==> config.mk <==
export PLATFORM = asap7
export DESIGN_NAME = fifo_wr_arbiter
export DESIGN_NICKNAME = d
export VERILOG_FILES = /design/src/rtl/fifo_wr_arbiter.sv
export SDC_FILE = /design/constraint.sdc
export NUM_CORES = 1
export LEC_CHECK = 0
export BUFFER_PORTS_ARGS = -buffer_cell BUFx2_ASAP7_75t_R
export CAP_MARGIN = 20
export CORE_MARGIN = 1
export CORE_UTILIZATION = 50
export CORNER = BC
export DETAILED_ROUTE_END_ITERATION = 8
export HOLD_SLACK_MARGIN = 6.0
export PLACE_DENSITY = 0.86
export SKIP_LAST_GASP = 1
export SLEW_MARGIN = 20
export SYNTH_ARGS = -nofsm -noshare
export SYNTH_HDL_FRONTEND = slang
export SYNTH_SLANG_ARGS = --single-unit
export TNS_END_PERCENT = 100
==> constraint.sdc <==
# times in ps, capacitances in fF
create_clock -name clk -period 552 [get_ports clk]
set_clock_uncertainty 20 [all_clocks]
set_input_delay 110.4 -clock clk [delete_from_list [all_inputs] [get_ports clk]]
set_output_delay 110.4 -clock clk [all_outputs]
set_load 2 [all_outputs]
==> src/rtl/fifo_wr_arbiter.sv <==
// Round-robin arbiter sharing one fifo write port between NUM_REQ streams.
// Grants last up to MAX_BURST accepted beats; new grants wait while the fifo is full.
module fifo_wr_arbiter #(
  parameter  int NUM_REQ    = 4,
  parameter  int DATA_WIDTH = 8,
  parameter  int FIFO_DEPTH = 2,
  parameter  int MAX_BURST  = 4,
  localparam int IDX_W      = (NUM_REQ > 1) ? $clog2(NUM_REQ) : 1,
  localparam int FILL_W     = $clog2(FIFO_DEPTH + 1),
  localparam int CNT_W      = $clog2(MAX_BURST + 1)
) (
  input  logic                          clk,
  input  logic                          rst_n,
  input  logic [NUM_REQ-1:0]            req_vld,
  input  logic [NUM_REQ*DATA_WIDTH-1:0] req_data,
  output logic [NUM_REQ-1:0]            req_rdy,
  output logic [DATA_WIDTH-1:0]         out_data,
  output logic                          out_vld,
  input  logic                          out_rdy,
  input  logic [FILL_W-1:0]             fill_level,
  output logic                          grant_vld,
  output logic [IDX_W-1:0]              grant_idx
);

  typedef enum logic {IDLE, GRANT} state_e;

  state_e             state_q, state_d;
  logic [IDX_W-1:0]   grant_idx_q, grant_idx_d;
  logic [IDX_W-1:0]   last_grant_q, last_grant_d;
  logic [CNT_W-1:0]   beat_cnt_q, beat_cnt_d;
  logic [IDX_W-1:0]   sel_idx;
  logic               sel_found;
  logic               xfer;

  // Rotating search starting just after the previous owner.
  always_comb begin
    sel_idx   = '0;
    sel_found = 1'b0;
    for (int k = 1; k <= NUM_REQ; k++) begin
      if (!sel_found && req_vld[IDX_W'((int'(last_grant_q) + k) % NUM_REQ)]) begin
        sel_found = 1'b1;
        sel_idx   = IDX_W'((int'(last_grant_q) + k) % NUM_REQ);
      end
    end
  end

  // Zero-latency routing; reset gates everything so no beat moves in a reset cycle.
  always_comb begin
    out_vld  = 1'b0;
    req_rdy  = '0;
    out_data = req_data[grant_idx_q*DATA_WIDTH +: DATA_WIDTH];
    if (rst_n && (state_q == GRANT)) begin
      out_vld               = req_vld[grant_idx_q];
      req_rdy[grant_idx_q]  = out_rdy;
    end
  end

  assign xfer      = out_vld && out_rdy;
  assign grant_vld = rst_n && (state_q == GRANT);
  assign grant_idx = grant_idx_q;

  always_comb begin
    state_d      = state_q;
    grant_idx_d  = grant_idx_q;
    last_grant_d = last_grant_q;
    beat_cnt_d   = beat_cnt_q;
    unique case (state_q)
      IDLE: begin
        if (sel_found && (fill_level != FILL_W'(FIFO_DEPTH))) begin
          grant_idx_d = sel_idx;
          beat_cnt_d  = '0;
          state_d     = GRANT;
        end
      end
      GRANT: begin
        if (!req_vld[grant_idx_q]) begin
          state_d      = IDLE;
          last_grant_d = grant_idx_q;
          beat_cnt_d   = '0;
        end else if (xfer) begin
          if (beat_cnt_q == CNT_W'(MAX_BURST - 1)) begin
            state_d      = IDLE;
            last_grant_d = grant_idx_q;
            beat_cnt_d   = '0;
          end else begin
            beat_cnt_d = beat_cnt_q + CNT_W'(1);
          end
        end
      end
      default: state_d = IDLE;
    endcase
  end

  always_ff @(posedge clk) begin
    if (!rst_n) begin
      state_q      <= IDLE;
      grant_idx_q  <= '0;
      last_grant_q <= IDX_W'(NUM_REQ - 1);
      beat_cnt_q   <= '0;
    end else begin
      state_q      <= state_d;
      grant_idx_q  <= grant_idx_d;
      last_grant_q <= last_grant_d;
      beat_cnt_q   <= beat_cnt_d;
    end
  end

endmodule

==> impl_metrics.ini, run 1 <==
[run_status]
status = finished, final reports clean

[global_route]
grt_overflow = 0
grtUsagem3_pct = 15.35
grt_pass1_wl_microns = 566
grt.total_usage_pct = 8.387
use_m4_pct = 3.656
busiest_layer = M2
grt_max_degree = 24
grt_use_m2_pct = 19.64
grt_pass1_vias = 1348

[power_and_ir_drop]
p_leak_nw = 11.93
max-vdd-ir-drop_mv = 2.447
power_density_mw_per_mm2 = 5466
total_power_mw = 0.1019

[hold_path]
holdPathStages = 2
hold_path.class = register to register
min_from = beat_cnt_q[0]
hold_path_end = beat_cnt_q[0]

[setup_path]
worstSetupStartpointType = register
crit_buf_inv = 2
crit_family = buffers and inverters
criticalPathCategory = register to primary output
cp_max_fo = 23
cp.required_ps = 422
timing.rr.end = last_grant_q[0]
cp_slowest_cell = DFFHQNx1
r2r_slack_ps = 300
critPathCaptureType = primary output
worstRegToRegCells = 5
arrival_ps = 259
crit_path_cell_trace = INVx1 -> AO21x1 -> OR2x2 -> OA21x2 -> BUFx2
critical_path.max_stage_delay_ps = 81
rr_startpoint = grant_idx[1]

[routing]
viasPerCell = 6.231
wl_m2_microns = 132
drt-total-wl_microns = 347
wl_m3_microns = 148
drc = 0
wl_per_cell_microns = 1.570
m4_length_microns = 53
firstDrtPassIters = 4
ant_nets = 0
vias = 1377
drt_iter0_drc = 57

[clock_network]
clkTransAtPathRegs_ps = 11
post-cts-setup-buffer-count = 0
cts.sinks = 8
clock-root-buffer = BUFx2
clockBufferDepth = 2
hold_buffers = 0
clock_latency_ps = 28
cts-resized-gates = 0
numCtsBuffers = 3
cts_tree = done
htree_levels = 1

[sta]
rsz0062_at_grt = false
hold_viol_final = 0
fin_setup_tns_ps = 0
slew_viol_final = 0
post-route-min-period_ps = 389.5
worst_pin_slew_ps = 114.4
max_freq_ghz = 2.567
final.period_utilization_pct = 70.57
finalSetupViolations = 0
slew_headroom_pct = 64.24

[synth]
synth_nets = 173
synth-seq-cells = 8
syn_inst = 132
synth_area_sq_um = 13.94
synth_cell_type_count = 27
synth_warnings = 1
yosysSeqAreaShare_pct = 16.74
avgSynthCellArea_sq_um = 0.1056

[final_layout]
seqCellArea_sq_um = 2.333
drive_gt1_share_pct = 65.57
layout_commonest_cell = BUFx2
syn_to_final_growth_pct = 33.79
fillers = 155
nets = 226
final_cell_mix = BUFx2 (59), AND2x2 (22), AO21x1 (21)
utilization_pct = 69.40
num_antenna_cells = 0
multi_input_area_sq_um = 10.32

[floorplanning]
die_h_microns = 7.279
die_x_microns = 7.279
num_rows = 19
initial_core_util_pct = 51.87
die_area_sq_um = 52.98
core_area_sq_um = 26.87
io_pins = 57

[place]
gp_congestion = 0.4710
hpwl_microns = 291.5
port_buffers = 56

[run]
cap_violations = 0
## sequential cells by signal (all words and copies together) (netlist names)
signal,count
last_grant_q,2
state_q,1
beat_cnt_q,3
grant_idx,2
## tightest hold or removal path, cell delays in order, from the launching register on
cell and delay (ps):
DFFHQNx1 39, INVx1 8, AO32x2 20
## synth_stat cells
master	count	area, sq um
AND2x2	22	1.925
AO21x1	21	1.837
OA21x2	19	1.939
INVx1	12	0.5249
OR2x2	10	0.8748
DFFHQNx1	8	2.333
AND3x1	5	0.4374
OA211x2	5	0.5832
BUFx2	4	0.2916
BUFx3	3	0.2624
NOR2x1	3	0.2624
AND4x1	2	0.2041
AO22x1	2	0.2624
NAND2x1	2	0.1750
OAI21x1	2	0.2333
AND3x4	1	0.2041
AND5x2	1	0.2916
AO221x1	1	0.1458
AO32x1	1	0.1166
AO32x2	1	0.1312
AOI211x1	1	0.1750
AOI21x1	1	0.1166
BUFx6f	1	0.1458
INVx2	1	0.05832
NOR2x2	1	0.1458
NOR3x1	1	0.1604
OR4x1	1	0.1021
## where the power goes
group / total (mW) / leakage [nW] / internal, mW / switching [mW]
Combinational: 0.0576 / 10.6 / 0.0338 / 0.0238
Clock: 0.0147 / 0.130 / 0.00728 / 0.00746
Sequential: 0.0296 / 1.23 / 0.0244 / 0.00518
Total: 0.102 / 11.9 / 0.0655 / 0.0365
## how the worst max path moves through the flow
stage            startpoint          end  slack, ps  depth (start not counted)
4_1_cts        grant_idx[0]  out_data[5]        165                          5
3_3_place_gp   grant_idx[0]  out_data[2]        201                          5
2_1_floorplan         rst_n   req_rdy[0]        245                          3
5_1_grt        grant_idx[0]  out_data[5]        154                          5
6_report       grant_idx[0]  out_data[6]        162                          5
3_5_place_dp   grant_idx[0]  out_data[5]        196                          5
## routing by layer
| metal | up-vias | part of all wire (%) |
|---|---|---|
| M6 | 0 | 0 |
| M4 | 24 | 15 |
| M2 | 693 | 38 |
| M1 | 561 | - |
| M3 | 99 | 43 |
| M7 | - | 0 |
| M5 | 0 | 4.0 |
## layout make-up
class / instances / area share (%)
Multi-Input combinational cell: 103 / 55.36
Timing Repair Buffer: 56 / 21.89
Inverter: 13 / 3.127
Sequential cell: 8 / 12.51
Clock buffer: 3 / 1.173
Tap cell: 38 / 5.942
## kinds of logic (layout without fill, tap and decap cells)
kind of cell    count (synthesis)  in the layout  synth area share (%)
simple gates                   49             49                 34.31
compound gates                 54             54                 39.75
flops                           8              8                 16.74
buf+inv                        21             72                 9.205
## through the flow
| stage | setup slack [ps] | hold WS (ps) | cells | area [sq um] |
|---|---|---|---|---|
| detailed placement | 196.0 | 35.81 | 218 | 18.43 |
| global route | 154.4 | 37.04 | 221 | 18.65 |
| floorplan | 245.0 | 33.24 | 132 | 13.94 |
| CTS | 165.0 | 36.05 | 221 | 18.65 |
| global placement | 200.8 | 34.90 | 218 | 18.43 |
| finish | 162.5 | 35.78 | 221 | 18.65 |
Power figures use the tool's default switching activity.
==> inputs of run 2 (changes only) <==
--- a/config.mk
+++ b/config.mk
@@ -5,14 +5,15 @@
 export SDC_FILE = /design/constraint.sdc
 export NUM_CORES = 1
 export LEC_CHECK = 0
+export ABC_AREA = 1
 export BUFFER_PORTS_ARGS = -buffer_cell BUFx2_ASAP7_75t_R
 export CAP_MARGIN = 20
 export CORE_MARGIN = 1
-export CORE_UTILIZATION = 50
+export CORE_UTILIZATION = 44
 export CORNER = BC
 export DETAILED_ROUTE_END_ITERATION = 8
 export HOLD_SLACK_MARGIN = 6.0
-export PLACE_DENSITY = 0.86
+export PLACE_DENSITY = 0.78
 export SKIP_LAST_GASP = 1
 export SLEW_MARGIN = 20
 export SYNTH_ARGS = -nofsm -noshare
==> constraint.sdc (replaced) <==
# times in ps, capacitances in fF
create_clock -name clk -period 310 [get_ports clk]
set_clock_uncertainty 20 [all_clocks]
set_input_delay 62 -clock clk [delete_from_list [all_inputs] [get_ports clk]]
set_output_delay 62 -clock clk [all_outputs]
set_load 2 [all_outputs]
==> impl_metrics.ini, run 2 <==
[run_status]
status = finished, final reports clean

[routing]
drt-total-wl_microns = 381
drt_iter0_drc = 24
wl_m3_microns = 173
m4_length_microns = 50
firstDrtPassIters = 2
drc = 0
vias = 1413
wl_m2_microns = 141
ant_nets = 0
routed.top_layer = M5
viasPerCell = 5.912
wl_per_cell_microns = 1.594

[synth]
synthTopCellsByArea = DFFHQNx1 (15%), NAND2x1 (12%), AOI21x1 (8.1%)
synth_most_common_cell = NAND2x1
synth_area_sq_um = 15.82
async_reset_ff_share_pct = 0
synth-seq-cells = 8
synth_cell_type_count = 25
ys.flop_type = DFFHQNx1
synth_largest_area_cell = DFFHQNx1
syn_inst = 139
avgSynthCellArea_sq_um = 0.1138
synth_nets = 180
synth_common_cells = NAND2x1 (22), INVx1 (17), NOR2x1 (13), AOI21x1 (11), OAI21x1 (11)
synth_top_area_share_pct = 14.75
yosysSeqAreaShare_pct = 14.75
synth_warnings = 1

[sta]
post-route-min-period_ps = 286.1
finalSetupViolations = 0
setup_ws_ps = 23.90
max_freq_ghz = 3.495
worst_pin_slew_ps = 63.93
rsz0062_at_grt = false
fin_setup_tns_ps = 0
whs_ps = 29.75
final.period_utilization_pct = 92.29
hold_viol_final = 0
slew_headroom_pct = 80.02
slew_viol_final = 0

[place]
hpwl_microns = 341.2
dp_slack_ps = 55.93
port_buffers = 56
placed_area_sq_um = 20.86
place_inst = 236
gp_congestion = 0.5493

[power_and_ir_drop]
seqPwrFrac_pct = 21.6
intPower_mw = 0.1341
max-vdd-ir-drop_mv = 2.545
clkPwrFrac_pct = 9.9
total_power_mw = 0.2644
power_density_mw_per_mm2 = 12540
switching_share_pct = 49.27
pwr-share-comb_pct = 68.4
p_leak_nw = 12.08
p_sw_mw = 0.1302

[global_route]
grt_pass1_vias = 1416
grt_pass1_wl_microns = 634
grt_overflow = 0
grt.total_usage_pct = 7.594
grt_max_degree = 13

[run]
cap_violations = 0

[final_layout]
syn_to_final_growth_pct = 33.27
final_cell_area_sq_um = 21.08
largest_register = beat_cnt_q
nets = 240
drive_gt1_share_pct = 42.64
utilization_pct = 62.60
fin_cells = 239
num_antenna_cells = 0
final_cell_mix = BUFx2 (59), NAND2x1 (22), INVx1 (17)
largest_reg_flops = 3
layout_commonest_cell = BUFx2

[floorplanning]
die_area_sq_um = 63.94
core_area_sq_um = 33.68
initial_core_util_pct = 46.97
io_pins = 57
die_h_microns = 7.996
die_x_microns = 7.996
num_rows = 21

[setup_path]
cp_max_fo = 9
worstSetupStartpointType = register
criticalPathCategory = register to primary output
critPathCaptureType = primary output
worstSetupStartpoint = grant_idx[1]
rr_startpoint = last_grant_q[0]
arrival_ps = 204
cp.required_ps = 228

[clock_network]
htree_levels = 1
cts-resized-gates = 0
cts_tree = done
clock-root-buffer = BUFx2
cts.sinks = 8
hold_buffers = 0
numCtsBuffers = 3
post-cts-setup-buffer-count = 0
clkTransAtPathRegs_ps = 11
clockBufferDepth = 2
clock_latency_ps = 28

[hold_path]
hold_path.class = primary input to register
min_from = rst_n
[run 2: cell count changes in the layout (fill, tap and decap cells not counted), moves of 9 or more]
| cell | delta |
|---|---|
| AND2x2 | -22 |
| NAND2x1 | +20 |
| AO21x1 | -18 |
| OA21x2 | -16 |
| AOI21x1 | +10 |
| NOR2x1 | +10 |
| OR2x2 | -10 |
| OAI21x1 | +9 |
[run 2: critical path, stage by stage, from the launching register on]
cell and delay [ps]:
DFFHQNx1 61, NAND2x1 26, INVx1 24, AO22x1 27
AO221x1 21, BUFx2 16
[run 2: cell families after synthesis]
kind of cell,Yosys count,synth area share [%]
AO/OA/AOI/OAI,46,35.67
XOR/XNOR,2,2.028
buffers and inverters,25,9.493
flip-flops,8,14.75
AND/OR/NAND/NOR,58,38.06
[run 2: per-layer routing]
| layer | track usage [%] | up-vias |
|---|---|---|
| M2 | 16.78 | 704 |
| M1 | - | 592 |
| M7 | 0 | - |
| M3 | 14.96 | 102 |
| M6 | 0 | 0 |
| M4 | 2.766 | 15 |
| M5 | 2.567 | 0 |
[run 2: final timing paths]
path / slack, ps / cells after the start / to
hold reg to reg: 30 / 1 / last_grant_q[0]
setup reg to reg: 86 / 11 / grant_idx[1]
hold / removal: 30 / 2 / state_q
setup / recovery: 24 / 5 / out_data[6]
[run 2: area by class of cell]
cell class                 instances  area (sq um)
inverter                          23         1.152
tap                               42         1.225
sequential                         8         2.333
timing repair buffer              57         4.170
clock buffer                       3        0.2187
multi-input combinational        106         11.98
fill                             184         12.60
[run 2: power groups by stage]
stage	Combinational, mW	Clock [mW]	Sequential, mW
global placement	0.179	0	0.0582
CTS	0.182	0.0271	0.0573
global route	0.189	0.0290	0.0577
detailed placement	0.181	0	0.0585
floorplan	0.146	0	0.0559
finish	0.181	0.0262	0.0572
